[config.mk]
export PLATFORM = ihp-sg13g2
export DESIGN_NAME = ctx_save_sequencer
export DESIGN_NICKNAME = d
export VERILOG_FILES = /design/src/rtl/ctx_pkg.sv /design/src/rtl/ctx_stack.sv /design/src/rtl/ctx_save_sequencer.sv
export SDC_FILE = /design/constraint.sdc
export NUM_CORES = 1
export LEC_CHECK = 0
export CORE_ASPECT_RATIO = 1.2
export CORE_MARGIN = 25
export CORE_UTILIZATION = 45
export DETAILED_ROUTE_END_ITERATION = 10
export DONT_BUFFER_PORTS = 1
export PLACE_DENSITY_LB_ADDON = 0.25
export SYNTH_ARGS = -nofsm -noshare
export SYNTH_HDL_FRONTEND = slang
export SYNTH_HIERARCHICAL = 1
export SYNTH_SLANG_ARGS = --single-unit
[constraint.sdc]
create_clock -name clk -period 1.2 [get_ports clk]
set_input_delay 0.24 -clock clk [delete_from_list [all_inputs] [get_ports clk]]
set_output_delay 0.24 -clock clk [all_outputs]
set_load 0.005 [all_outputs]
[src/rtl/ctx_pkg.sv]
// Shared types and sizes for the context save/restore sequencer.
package ctx_pkg;
  localparam int NUM_REGS = 4;
  localparam int IDX_W    = 2;

  typedef enum logic [2:0] {
    IDLE,
    SAVE,
    SAVE_DONE,
    RESTORE,
    RESTORE_DONE
  } state_t;
endpackage

[src/rtl/ctx_stack.sv]
// Frame storage: DEPTH frames of NUM_REGS registers, sync write, comb read.
module ctx_stack
  import ctx_pkg::*;
#(
  parameter int DEPTH = 2,
  parameter int DW    = 8,
  parameter int FW    = 1
) (
  input  logic             clk,
  input  logic             wr_en,
  input  logic [FW-1:0]    wr_frame,
  input  logic [IDX_W-1:0] wr_idx,
  input  logic [DW-1:0]    wr_data,
  input  logic [FW-1:0]    rd_frame,
  input  logic [IDX_W-1:0] rd_idx,
  output logic [DW-1:0]    rd_data
);
  logic [DW-1:0] mem [DEPTH][NUM_REGS];

  always_ff @(posedge clk)
    if (wr_en) mem[wr_frame][wr_idx] <= wr_data;

  assign rd_data = mem[rd_frame][rd_idx];
endmodule

[src/rtl/ctx_save_sequencer.sv]
// Saves R0..R3 into a LIFO frame stack on irq and writes them back on iret,
// borrowing the register-file ports from the CPU while it works.
module ctx_save_sequencer
  import ctx_pkg::*;
#(
  parameter int DEPTH = 2,
  parameter int DW    = 8
) (
  input  logic                       clk,
  input  logic                       reset,
  input  logic                       irq_req,
  input  logic                       iret_req,
  input  logic [1:0]                 cpu_rd1_idx,
  input  logic [1:0]                 cpu_rd2_idx,
  input  logic [1:0]                 cpu_wr_idx,
  input  logic                       cpu_wr_en,
  input  logic [DW-1:0]              cpu_wr_data,
  output logic [1:0]                 rf_rd1_idx,
  output logic [1:0]                 rf_rd2_idx,
  output logic [1:0]                 rf_wr_idx,
  output logic                       rf_wr_en,
  output logic [DW-1:0]              rf_wr_data,
  input  logic [DW-1:0]              rf_rd1_data,
  output logic                       busy,
  output logic                       irq_ack,
  output logic                       iret_ack,
  output logic                       iret_err,
  output logic                       stack_full,
  output logic [$clog2(DEPTH+1)-1:0] depth
);
  localparam int SPW = $clog2(DEPTH + 1);
  localparam int FW  = (DEPTH > 1) ? $clog2(DEPTH) : 1;
  localparam logic [IDX_W-1:0] K_LAST = IDX_W'(NUM_REGS - 1);

  state_t           state;
  logic [IDX_W-1:0] k;
  logic [SPW-1:0]   sp;
  logic [DW-1:0]    stk_rd_data;

  always_ff @(posedge clk or posedge reset) begin
    if (reset) begin
      state    <= IDLE;
      k        <= '0;
      sp       <= '0;
      busy     <= 1'b0;
      irq_ack  <= 1'b0;
      iret_ack <= 1'b0;
      iret_err <= 1'b0;
    end else begin
      irq_ack  <= 1'b0;
      iret_ack <= 1'b0;
      iret_err <= 1'b0;
      case (state)
        IDLE: begin
          k <= '0;
          // iret wins over irq; an irq against a full stack simply waits
          if (iret_req) begin
            if (sp != '0) begin
              state <= RESTORE;
              busy  <= 1'b1;
            end else begin
              iret_err <= 1'b1;
            end
          end else if (irq_req && sp != SPW'(DEPTH)) begin
            state <= SAVE;
            busy  <= 1'b1;
          end
        end
        SAVE: begin
          k <= k + IDX_W'(1);
          if (k == K_LAST) begin
            state   <= SAVE_DONE;
            irq_ack <= 1'b1;
          end
        end
        SAVE_DONE: begin
          sp    <= sp + SPW'(1);
          state <= IDLE;
          busy  <= 1'b0;
        end
        RESTORE: begin
          k <= k + IDX_W'(1);
          if (k == K_LAST) begin
            state    <= RESTORE_DONE;
            iret_ack <= 1'b1;
          end
        end
        RESTORE_DONE: begin
          sp    <= sp - SPW'(1);
          state <= IDLE;
          busy  <= 1'b0;
        end
        default: begin
          state <= IDLE;
          busy  <= 1'b0;
        end
      endcase
    end
  end

  assign stack_full = (sp == SPW'(DEPTH));
  assign depth      = sp;

  always_comb begin
    rf_rd1_idx = cpu_rd1_idx;
    rf_rd2_idx = cpu_rd2_idx;
    rf_wr_idx  = cpu_wr_idx;
    rf_wr_en   = cpu_wr_en && (state == IDLE);
    rf_wr_data = cpu_wr_data;
    if (state == SAVE) rf_rd1_idx = k;
    if (state == RESTORE) begin
      rf_wr_en   = 1'b1;
      rf_wr_idx  = k;
      rf_wr_data = stk_rd_data;
    end
  end

  ctx_stack #(.DEPTH(DEPTH), .DW(DW), .FW(FW)) u_stack (
    .clk      (clk),
    .wr_en    (state == SAVE),
    .wr_frame (FW'(sp)),
    .wr_idx   (k),
    .wr_data  (rf_rd1_data),
    .rd_frame (FW'(sp - SPW'(1))),
    .rd_idx   (k),
    .rd_data  (stk_rd_data)
  );
endmodule

==> metrics, run 1 <==
ANT nets after route=0; initial drt markers=75; TritonCTS Sinks=75; Unique masters post-synth=27; slew at the pin closest to its max-slew limit=0.210 ns; crit-path cells=buf_16 > mux4_1 > mux2_1 > mux2_1; root buffer cell=buf_4; Layout Nets=385; full die area=29300 um^2; Placement Setup Slack=0.0516 ns; Slew Viols, Final=0; final setup vio count=12; Setup crit start kind=register; RSZ-0062 raised after global routing=yes; classification of the worst-slack hold path=input pin to register; GPL Wtd Cong=0.545; Core Box Area=14100 um^2; Final Critical Period=1.41 ns; Syn-to-layout area delta=18.9%; HPWL after DPL=8.12 mm; All-Layer GR Usage=0.0533; Crit Path Max Fanout=8; CTS buffer count=17; Initial Utilization=0.467; first-pass GRT wire length=16.8 mm; CP endpoint kind=output pin; initial antenna violation count=0; row count=34; Arrival @ worst endpoint=1.17 ns; fin worst setup slack=-0.212 ns; Clk pin slew, worst setup/hold paths=0.03 ns; average cell area after synthesis=26.9 um^2; R2R Path Start=state[0]$_DFFE_PP0P_; CP max stage delay=0.24 ns; Worst setup startpoint=k[1]$_DFFE_PP0P_; sequential-to-total area share from yosys stat=0.557; static leakage=449 nW; tap cell count=0; Hold Violations, Final=0; fin crit share=1.18; most frequent CP cell=mux2_1; Critical Path Slowest Stage Cell=dfrbpq_2; Synth Instances=245; Clock Path Buffers=2; 1st-pass router iterations=4; IO buf count=0; Crit Path Category=register to output pin; crit path buf inv count=1; Syn. warnings=4; vias in the first global route=2337; Die H=183 um; most frequent cells in the layout=mux2_1, dfrbpq_1, tiehi; max-fanout violation count=1; wire length per cell=30.6 um; Skew-Pair Late Insertion Delay=0.33 ns; Max Fclk=708 MHz; worst hold start=iret_req; drc violations=0; run status=finished, violations left; failing checks=max-fanout violations, negative setup slack; layout cell share with drive strength beyond 1=0.172; Max Cap Viol=0; grt total ovfl=0; Antenna Diode Count=0; largest net degree at the start of global routing=17; most common cell after layout, fill and taps aside=mux2_1; total power=10.5 mW; WP data required=0.96 ns; final WL=11.1 mm; Max IR drop VDD=0.0160 V; FF+latch count, synth=75; vias=2087; CTS H-tree depth=4; pwr dens=1340 nW/um^2; Via density=5.78; TritonCTS clock tree=built; IO Count=49; slew margin rel.=0.916; delay-heaviest family, CP=multiplexers; Layout Skew=0.00313 ns; synthesized area=6590 um^2; Die Width=160 um
stage by stage:
stage | hold WS (ns) | util | TNS (ns) | cell area [um^2] | instances
floorplan | 0.294 | - | 0 | 7060 | 308
global placement | 0.308 | 0.509 | 0 | 7190 | 329
detailed placement | 0.310 | 0.509 | 0 | 7190 | 329
CTS | 0.0153 | 0.547 | -1.87 | 7730 | 356
global route | 0.0000754 | 0.555 | -2.71 | 7840 | 361
finish | 0.0273 | 0.555 | -1.76 | 7840 | 361
worst paths after layout:
path | end | slack, ns | cells after the start
max | rf_wr_data[6] | -0.21 | 4
min | iret_err$_DFF_PP0_ | 0.03 | 2
max reg2reg | u_stack/mem[1][27]$_DFFE_PP_ | 0.07 | 8
min reg2reg | u_stack/mem[0][4]$_DFFE_PP_ | 0.32 | 1
max in group asynchronous | iret_err$_DFF_PP0_ | 0.78 | 2
min in group asynchronous | state[1]$_DFFE_PP0P_ | 0.21 | 1
synthesized netlist by cell type:
master	count	area (um^2)
nand2b_2	4	58.1
nor3_1	3	27.2
inv_1	8	43.5
xnor2_1	2	29.0
nand2_2	2	21.8
a21o_1	2	25.4
nand2_1	2	14.5
buf_16	1	45.4
buf_8	4	94.3
nand2b_1	4	36.3
a21oi_1	2	18.1
nor2_1	8	58.1
xor2_1	1	14.5
mux4_1	16	610
buf_1	3	21.8
a22oi_1	2	21.7
tiehi	1	7.26
nor2_2	6	65.3
or3_1	1	12.7
buf_4	2	29.0
nor2b_1	2	18.1
nor4_2	1	21.8
or2_1	2	18.1
o21ai_1	2	18.1
mux2_1	86	1560
buf_2	3	27.2
dfrbpq_1	75	3670
layer usage:
layer   vias to the layer above  global-route usage  wire [um]
Metal1                     1124                   -          -
Metal2                      955               0.131       6010
Metal3                        8              0.0871       5040
Metal4                        0                   0         19
Metal5                        -                   0          0
sequential cells by signal (all words and copies together) (netlist names):
| signal | count |
|---|---|
| state | 3 |
| busy | 1 |
| iret_err | 1 |
| depth | 2 |
| k | 2 |
| u_stack/mem | 64 |
| irq_ack | 1 |
| iret_ack | 1 |
report_power, final:
part           total (mW)  switching [mW]  internal, mW
Combinational        3.39            1.21          2.18
Clock                1.68           0.667          1.02
Sequential           5.47           0.431          5.03
Total                10.5            2.31          8.23
area by class of cell:
| cell class | instances | area, um^2 |
|---|---|---|
| tie | 64 | 464 |
| clock buffer | 17 | 392 |
| multi-input combinational | 148 | 2660 |
| fill | 715 | 6290 |
| clock inverter | 5 | 27.2 |
| timing repair buffer | 44 | 568 |
| inverter | 8 | 49.0 |
| sequential | 75 | 3680 |
worst reg2reg max path, stage by stage, from the launching register on:
cell,delay (ns)
dfrbpq_2,0.20
inv_4,0.03
buf_1,0.07
nor3_2,0.08
buf_2,0.11
nand2b_2,0.10
nor2_2,0.09
buf_1,0.15
mux2_1,0.19
what timing repair did:
item,4_1_cts,5_1_grt
hold buffers,0,1
resized for setup,13,17
endpoints found under the setup margin,13,40
pin swaps,5,6
hold endpoints to repair,0,1
setup buffers,5,4
kinds of logic after synthesis:
kind of cell,after synthesis,synth area share
AOI/OAI and AO/OA,8,0.0127
xor gates and xnor gates,3,0.00661
buffers and inverters,21,0.0396
DFF,75,0.557
muxes,102,0.329
other,1,0.00110
and+or+nand+nor,35,0.0534
Note: power is estimated with default switching activity, not from simulation.
==> run 2: changes to the inputs <==
--- a/config.mk
+++ b/config.mk
@@ -13,5 +13,4 @@
 export PLACE_DENSITY_LB_ADDON = 0.25
 export SYNTH_ARGS = -nofsm -noshare
 export SYNTH_HDL_FRONTEND = slang
-export SYNTH_HIERARCHICAL = 1
 export SYNTH_SLANG_ARGS = --single-unit
==> run 2 against run 1 <==
The run still ends with max-fanout violations, negative setup slack unresolved. Combinational power up 3%. Design area up 4.4%. Setup slack worse by 0.026 ns. Die area up 1.5%. Highest routed layer unchanged.
==> metrics, run 2 <==
Via density=5.78 (about the same); Slew Viols, Final=0 (unchanged); Syn-to-layout area delta=21.5% (was 18.9%); CP endpoint kind=output pin (unchanged); static leakage=461 nW (was 449 nW); TritonCTS clock tree=built (unchanged); average cell area after synthesis=23.0 um^2 (was 26.9 um^2); classification of the worst-slack hold path=input pin to register (unchanged); Largest register FFs=64 (unchanged); CTS H-tree depth=4 (unchanged); initial drt markers=99 (was 75); All-Layer GR Usage=0.0586 (was 0.0533); max-fanout violation count=1 (unchanged); vias in the first global route=2695 (was 2337); pwr dens=1300 nW/um^2 (was 1340 nW/um^2); Max IR drop VDD=0.0110 V (was 0.0160 V); GPL Wtd Cong=0.515 (was 0.545); grt total ovfl=0 (unchanged); Die Width=162 um (was 160 um); run status=finished, violations left (unchanged); Layout Skew=0.00297 ns (was 0.00313 ns); RSZ-0062 raised after global routing=yes (unchanged); final-layout fill cell count=774 (was 715); synthesized area=6730 um^2 (was 6590 um^2); largest register by flop count=u_stack.mem (was u_stack/mem); top_reg_cell synth=dfrbpq_1 (unchanged); failing checks=max-fanout violations, negative setup slack (unchanged); Synth Instances=292 (was 245); IO buf count=0 (unchanged); area leader, netlist=dfrbpq_1 (unchanged); 1st-pass router iterations=4 (unchanged); initial antenna violation count=0 (unchanged); final WL=12.5 mm (was 11.1 mm); drc violations=0 (unchanged); TritonCTS Sinks=75 (unchanged); Max Fclk=695 MHz (was 708 MHz); slew margin rel.=0.915 (was 0.916); Die H=184 um (was 183 um); Post-synth top cells=mux2_1, dfrbpq_1, a22oi_1, a221oi_1 (was mux2_1, dfrbpq_1, mux4_1, inv_1, nor2_1); first-pass GRT wire length=18.7 mm (was 16.8 mm); vias=2467 (was 2087); HPWL after DPL=9.02 mm (was 8.12 mm); IO Count=49 (unchanged); Core Box Area=14700 um^2 (was 14100 um^2); largest net degree at the start of global routing=17 (unchanged); layout cell share with drive strength beyond 1=0.201 (was 0.172); Initial Utilization=0.459 (was 0.467); Clock Path Buffers=2 (unchanged); most common cell after layout, fill and taps aside=mux2_1 (unchanged); ANT nets after route=0 (unchanged); total power=10.6 mW (was 10.5 mW); final setup vio count=12 (unchanged); Clk pin slew, worst setup/hold paths=0.03 ns (about the same); most frequent cell after synthesis=mux2_1 (unchanged); Area contributors post-synth=dfrbpq_1, mux2_1, a221oi_1 (was dfrbpq_1, mux2_1, mux4_1); most frequent cells in the layout=mux2_1, dfrbpq_1, tiehi (unchanged); full die area=29700 um^2 (was 29300 um^2); Max Cap Viol=0 (unchanged); Synth top area share=0.546 (was 0.557); Unique masters post-synth=31 (was 27); CP max stage delay=0.22 ns (was 0.24 ns); Setup crit start kind=register (unchanged); fin crit share=1.20 (was 1.18); Final Critical Period=1.44 ns (was 1.41 ns); Layout Nets=451 (was 385); Critical Path Slowest Stage Cell=dfrbpq_2 (unchanged); Layout Utilization=0.558 (was 0.555); fin worst setup slack=-0.238 ns (was -0.212 ns); WP data required=0.96 ns (about the same); slew at the pin closest to its max-slew limit=0.213 ns (was 0.210 ns); Hold Violations, Final=0 (unchanged); FF+latch count, synth=75 (unchanged); Crit Path Max Fanout=6 (was 8); sequential-to-total area share from yosys stat=0.546 (was 0.557); wire length per cell=29.2 um (was 30.6 um); Arrival @ worst endpoint=1.20 ns (was 1.17 ns); Crit Path Category=register to output pin (unchanged); Skew-Pair Late Insertion Delay=0.33 ns (about the same); CTS buffer count=17 (unchanged); Largest regs=u_stack.mem x64, state x3 (was u_stack/mem x64, state x3); row count=35 (was 34); Syn. warnings=1 (was 4); root buffer cell=buf_4 (unchanged); tap cell count=0 (unchanged); Antenna Diode Count=0 (unchanged); crit-path cells=buf_8 > mux2_2 > a221oi_1 > o21ai_1 > mux2_1 (was buf_16 > mux4_1 > mux2_1 > mux2_1)
==> run 2: cell count changes after synthesis, sizes merged, moves of 4 or more <==
| cell | before | now |
|---|---|---|
| a21o | 2 | 8 |
| a21oi | 2 | 7 |
| a221oi | 0 | 13 |
| a22oi | 2 | 16 |
| buf | 13 | 21 |
| mux4 | 16 | 0 |
| nand2 | 4 | 9 |
| nand2b | 8 | 4 |
| nand3b | 0 | 5 |
==> run 2: metrics by stage <==
step / std cells / worst slack, ns / TNS, ns / hold WS, ns / cell area [um^2]
2_1_floorplan: 355 / 0.0981 / 0 / 0.269 / 7190
3_3_place_gp: 378 / 0.0345 / 0 / 0.299 / 7330
3_5_place_dp: 378 / 0.00541 / 0 / 0.298 / 7330
4_1_cts: 418 / -0.264 / -2.08 / 0.0217 / 8000
5_1_grt: 427 / -0.334 / -3.38 / 0.0000624 / 8180
6_report: 427 / -0.238 / -1.83 / 0.0349 / 8180
==> run 2: layout make-up <==
type / instances / area (um^2) / share of cell area
flip-flops and latches: 75 / 3690 / 0.451
multi-input cells: 184 / 2720 / 0.332
repair buffers: 71 / 827 / 0.101
tie cells: 64 / 464 / 0.0568
clock buffers: 17 / 392 / 0.0479
inverters: 11 / 65.3 / 0.00799
clock inverters: 5 / 27.2 / 0.00333
==> run 2: where the power goes <==
part,internal (mW),switching (mW)
clock,1.02,0.648
sequential,5.02,0.462
combinational,2.10,1.40
total,8.13,2.51
==> run 2: worst max-delay path, delay by kind of cell (launching register included) <==
kind | cells | cell delay, ns
multiplexers | 2 | 0.31
AO/OA/AOI/OAI | 2 | 0.25
flip-flops | 1 | 0.22
buffers and inverters | 1 | 0.09
==> run 2: routing by layer <==
metal   routed length [um]  vias up  global-route usage  share of wire
Metal5                   0        -                   0              0
Metal4                 200        0                   0          0.016
Metal3                5510       26              0.0966           0.44
Metal2                6750     1110               0.143           0.54
Metal1                   -     1331                   -              -
==> run 2: final timing paths <==
kind	slack (ns)	cells after the start	endpoint	startpoint
setup / recovery	-0.24	5	rf_wr_data[6]	k[0]$_DFFE_PP0P_
hold / removal	0.03	1	u_stack.mem[1][25]$_DFFE_PP_	rf_rd1_data[1]
setup reg to reg	0.03	7	u_stack.mem[1][10]$_DFFE_PP_	k[0]$_DFFE_PP0P_
hold reg to reg	0.30	2	busy$_DFFE_PP0P_	busy$_DFFE_PP0P_
max in group asynchronous	0.80	2	depth[1]$_DFFE_PP0P_	reset
min in group asynchronous	0.22	1	state[2]$_DFFE_PP0P_	reset
==> run 2: kinds of logic after synthesis <==
logic type	Yosys count	share of synthesized area
XOR/XNOR	5	0.0108
buffers and inverters	32	0.0531
multiplexers	88	0.240
AND/OR/NAND/NOR	42	0.0642
AO/OA/AOI/OAI	49	0.0851
other	1	0.00108
flip-flops	75	0.546
==> run 2: repair_timing <==
action | in CTS | in global routing
hold buffers | 1 | 0
resized for setup | 25 | 15
hold endpoints to repair | 1 | 0
setup buffers | 17 | 9
pin swaps | 17 | 8
setup endpoints to repair | 13 | 56
==> run 3: changes to the inputs <==
--- a/config.mk
+++ b/config.mk
@@ -11,6 +11,7 @@
 export DETAILED_ROUTE_END_ITERATION = 10
 export DONT_BUFFER_PORTS = 1
 export PLACE_DENSITY_LB_ADDON = 0.25
+export RECOVER_POWER = 25
 export SYNTH_ARGS = -nofsm -noshare
 export SYNTH_HDL_FRONTEND = slang
 export SYNTH_SLANG_ARGS = --single-unit
==> run 3 against run 2 <==
Flip-flop and latch count unchanged. Combinational power about the same. First-iteration DRC count is the same. Clock skew about the same. Utilization about the same. The run still ends with max-fanout violations, negative setup slack unresolved. Worst hold slack did not move. Clock power about the same. Die area did not move. Critical path type unchanged. Fmax stayed put.
==> metrics, run 3 (synthesized netlist as in run 2, its figures left out) <==
root buffer cell=buf_4 (unchanged); drc violations=0 (unchanged); tap cell count=0 (unchanged); classification of the worst-slack hold path=input pin to register (unchanged); vias=2472 (was 2467); Slew Viols, Final=0 (unchanged); 1st-pass router iterations=4 (unchanged); Clock Path Buffers=2 (unchanged); WP data required=0.96 ns (about the same); pwr dens=1300 nW/um^2 (about the same); slew margin rel.=0.915 (about the same); Max Fclk=695 MHz (unchanged); HPWL after DPL=9.02 mm (unchanged); IO Count=49 (unchanged); most common cell after layout, fill and taps aside=mux2_1 (unchanged); Via density=5.79 (was 5.78); All-Layer GR Usage=0.0586 (unchanged); Layout Nets=451 (unchanged); placed inst area=7330 um^2 (unchanged); Max IR drop VDD=0.0110 V (about the same); most frequent cells in the layout=mux2_1, dfrbpq_1, tiehi (unchanged); GPL Wtd Cong=0.515 (unchanged); Critical Path Slowest Stage Cell=dfrbpq_2 (unchanged); Design Area, Final=8180 um^2 (about the same); R2R setup slack=0.03 ns (about the same); Largest register FFs=64 (unchanged); initial drt markers=99 (unchanged); largest register by flop count=u_stack.mem (unchanged); Initial Utilization=0.459 (unchanged); CP max stage delay=0.22 ns (about the same); Layout Utilization=0.557 (was 0.558); wire length per cell=29.2 um (about the same); Placement Setup Slack=0.00541 ns (unchanged); fin crit share=1.20 (unchanged); full die area=29700 um^2 (unchanged); Final Critical Period=1.44 ns (unchanged); Min Hold Slack=0.0349 ns (unchanged); multi-input logic area=2720 um^2 (unchanged); Max Cap Viol=0 (unchanged); vias in the first global route=2695 (unchanged); slew at the pin closest to its max-slew limit=0.213 ns (about the same); worst hold start=rf_rd1_data[1] (unchanged); final WL=12.5 mm (about the same); static leakage=462 nW (was 461 nW); layout cell share with drive strength beyond 1=0.197 (was 0.201); R2R Path Start=k[0]$_DFFE_PP0P_ (unchanged); failing checks=max-fanout violations, negative setup slack (unchanged); grt total ovfl=0 (unchanged); Largest regs=u_stack.mem x64, state x3 (unchanged); Skew-Pair Late Insertion Delay=0.33 ns (about the same); Layout Skew=0.00296 ns (was 0.00297 ns); Hold Violations, Final=0 (unchanged); crit-path cells=buf_8 > mux2_2 > a221oi_1 > o21ai_1 > mux2_1 (unchanged); max-fanout violation count=1 (unchanged); CTS buffer count=17 (unchanged); Crit Path Category=register to output pin (unchanged); Core Box Area=14700 um^2 (unchanged); Setup crit start kind=register (unchanged); worst hold path depth=1 (unchanged); final-layout fill cell count=774 (unchanged); Antenna Diode Count=0 (unchanged); ANT nets after route=0 (unchanged); Crit Path Max Fanout=6 (unchanged); worst r2r dst=u_stack.mem[1][10]$_DFFE_PP_ (unchanged); CP endpoint kind=output pin (unchanged); row count=35 (unchanged); register area=3680 um^2 (was 3690 um^2); Syn-to-layout area delta=21.5% (about the same); Arrival @ worst endpoint=1.20 ns (about the same); TritonCTS clock tree=built (unchanged); R2R cell count=7 (unchanged); CTS H-tree depth=4 (unchanged); RSZ-0062 raised after global routing=yes (unchanged); Clk pin slew, worst setup/hold paths=0.03 ns (about the same); total power=10.6 mW (about the same); first-pass GRT wire length=18.7 mm (unchanged); initial antenna violation count=0 (unchanged); Worst Hold End=u_stack.mem[1][25]$_DFFE_PP_ (unchanged); TritonCTS Sinks=75 (unchanged); IO buf count=0 (unchanged); fin worst setup slack=-0.238 ns (unchanged); run status=finished, violations left (unchanged); final setup vio count=12 (unchanged); Die H=184 um (unchanged); largest net degree at the start of global routing=17 (unchanged); Die Width=162 um (unchanged)
run 3: worst max-delay path by stage:
stage,cells past startpoint,start,to,slack (ns)
detailed placement,4,depth[0]$_DFFE_PP0P_,rf_wr_data[2],0.005
floorplan,6,k[1]$_DFFE_PP0P_,rf_wr_data[6],0.1
CTS,5,k[0]$_DFFE_PP0P_,rf_wr_data[6],-0.26
global placement,4,depth[0]$_DFFE_PP0P_,rf_wr_data[2],0.03
global route,5,k[0]$_DFFE_PP0P_,rf_wr_data[6],-0.33
finish,5,k[0]$_DFFE_PP0P_,rf_wr_data[6],-0.24
run 3: layer usage:
metal   track usage  routed length (um)  vias to the layer above
Metal1            -                   -                     1331
Metal2        0.143                6740                     1115
Metal3       0.0966                5510                       26
Metal4            0                 200                        0
Metal5            0                   0                        -
run 3: metrics by stage:
stage | setup TNS, ns | std cells
6_report | -1.92 | 427
5_1_grt | -3.51 | 427
4_1_cts | -2.08 | 418
3_5_place_dp | 0 | 378
3_3_place_gp | 0 | 378
2_1_floorplan | 0 | 355
run 3: critical path: cells and delay by family, from the launching register on:
family	cells	cell delay [ns]
buf+inv	1	0.09
flops	1	0.22
compound gates	2	0.25
mux	2	0.31
run 3: power by group:
part           internal (mW)  switching, mW
Combinational           2.10           1.40
Sequential              5.02          0.462
Clock                   1.02          0.648
run 3: layout make-up:
class / instances / share of cell area
Clock buffer: 17 / 0.0479
Clock inverter: 5 / 0.00333
Inverter: 11 / 0.00799
Multi-Input combinational cell: 184 / 0.332
Sequential cell: 75 / 0.450
Tie cell: 64 / 0.0568
Timing Repair Buffer: 71 / 0.101
run 3: timing repair:
item | in CTS | in global routing
hold buffers | 1 | 0
setup buffers | 17 | 9
pin swaps | 17 | 8
hold endpoints to repair | 1 | 0
setup endpoints to repair | 13 | 56
gates resized for setup | 25 | 15
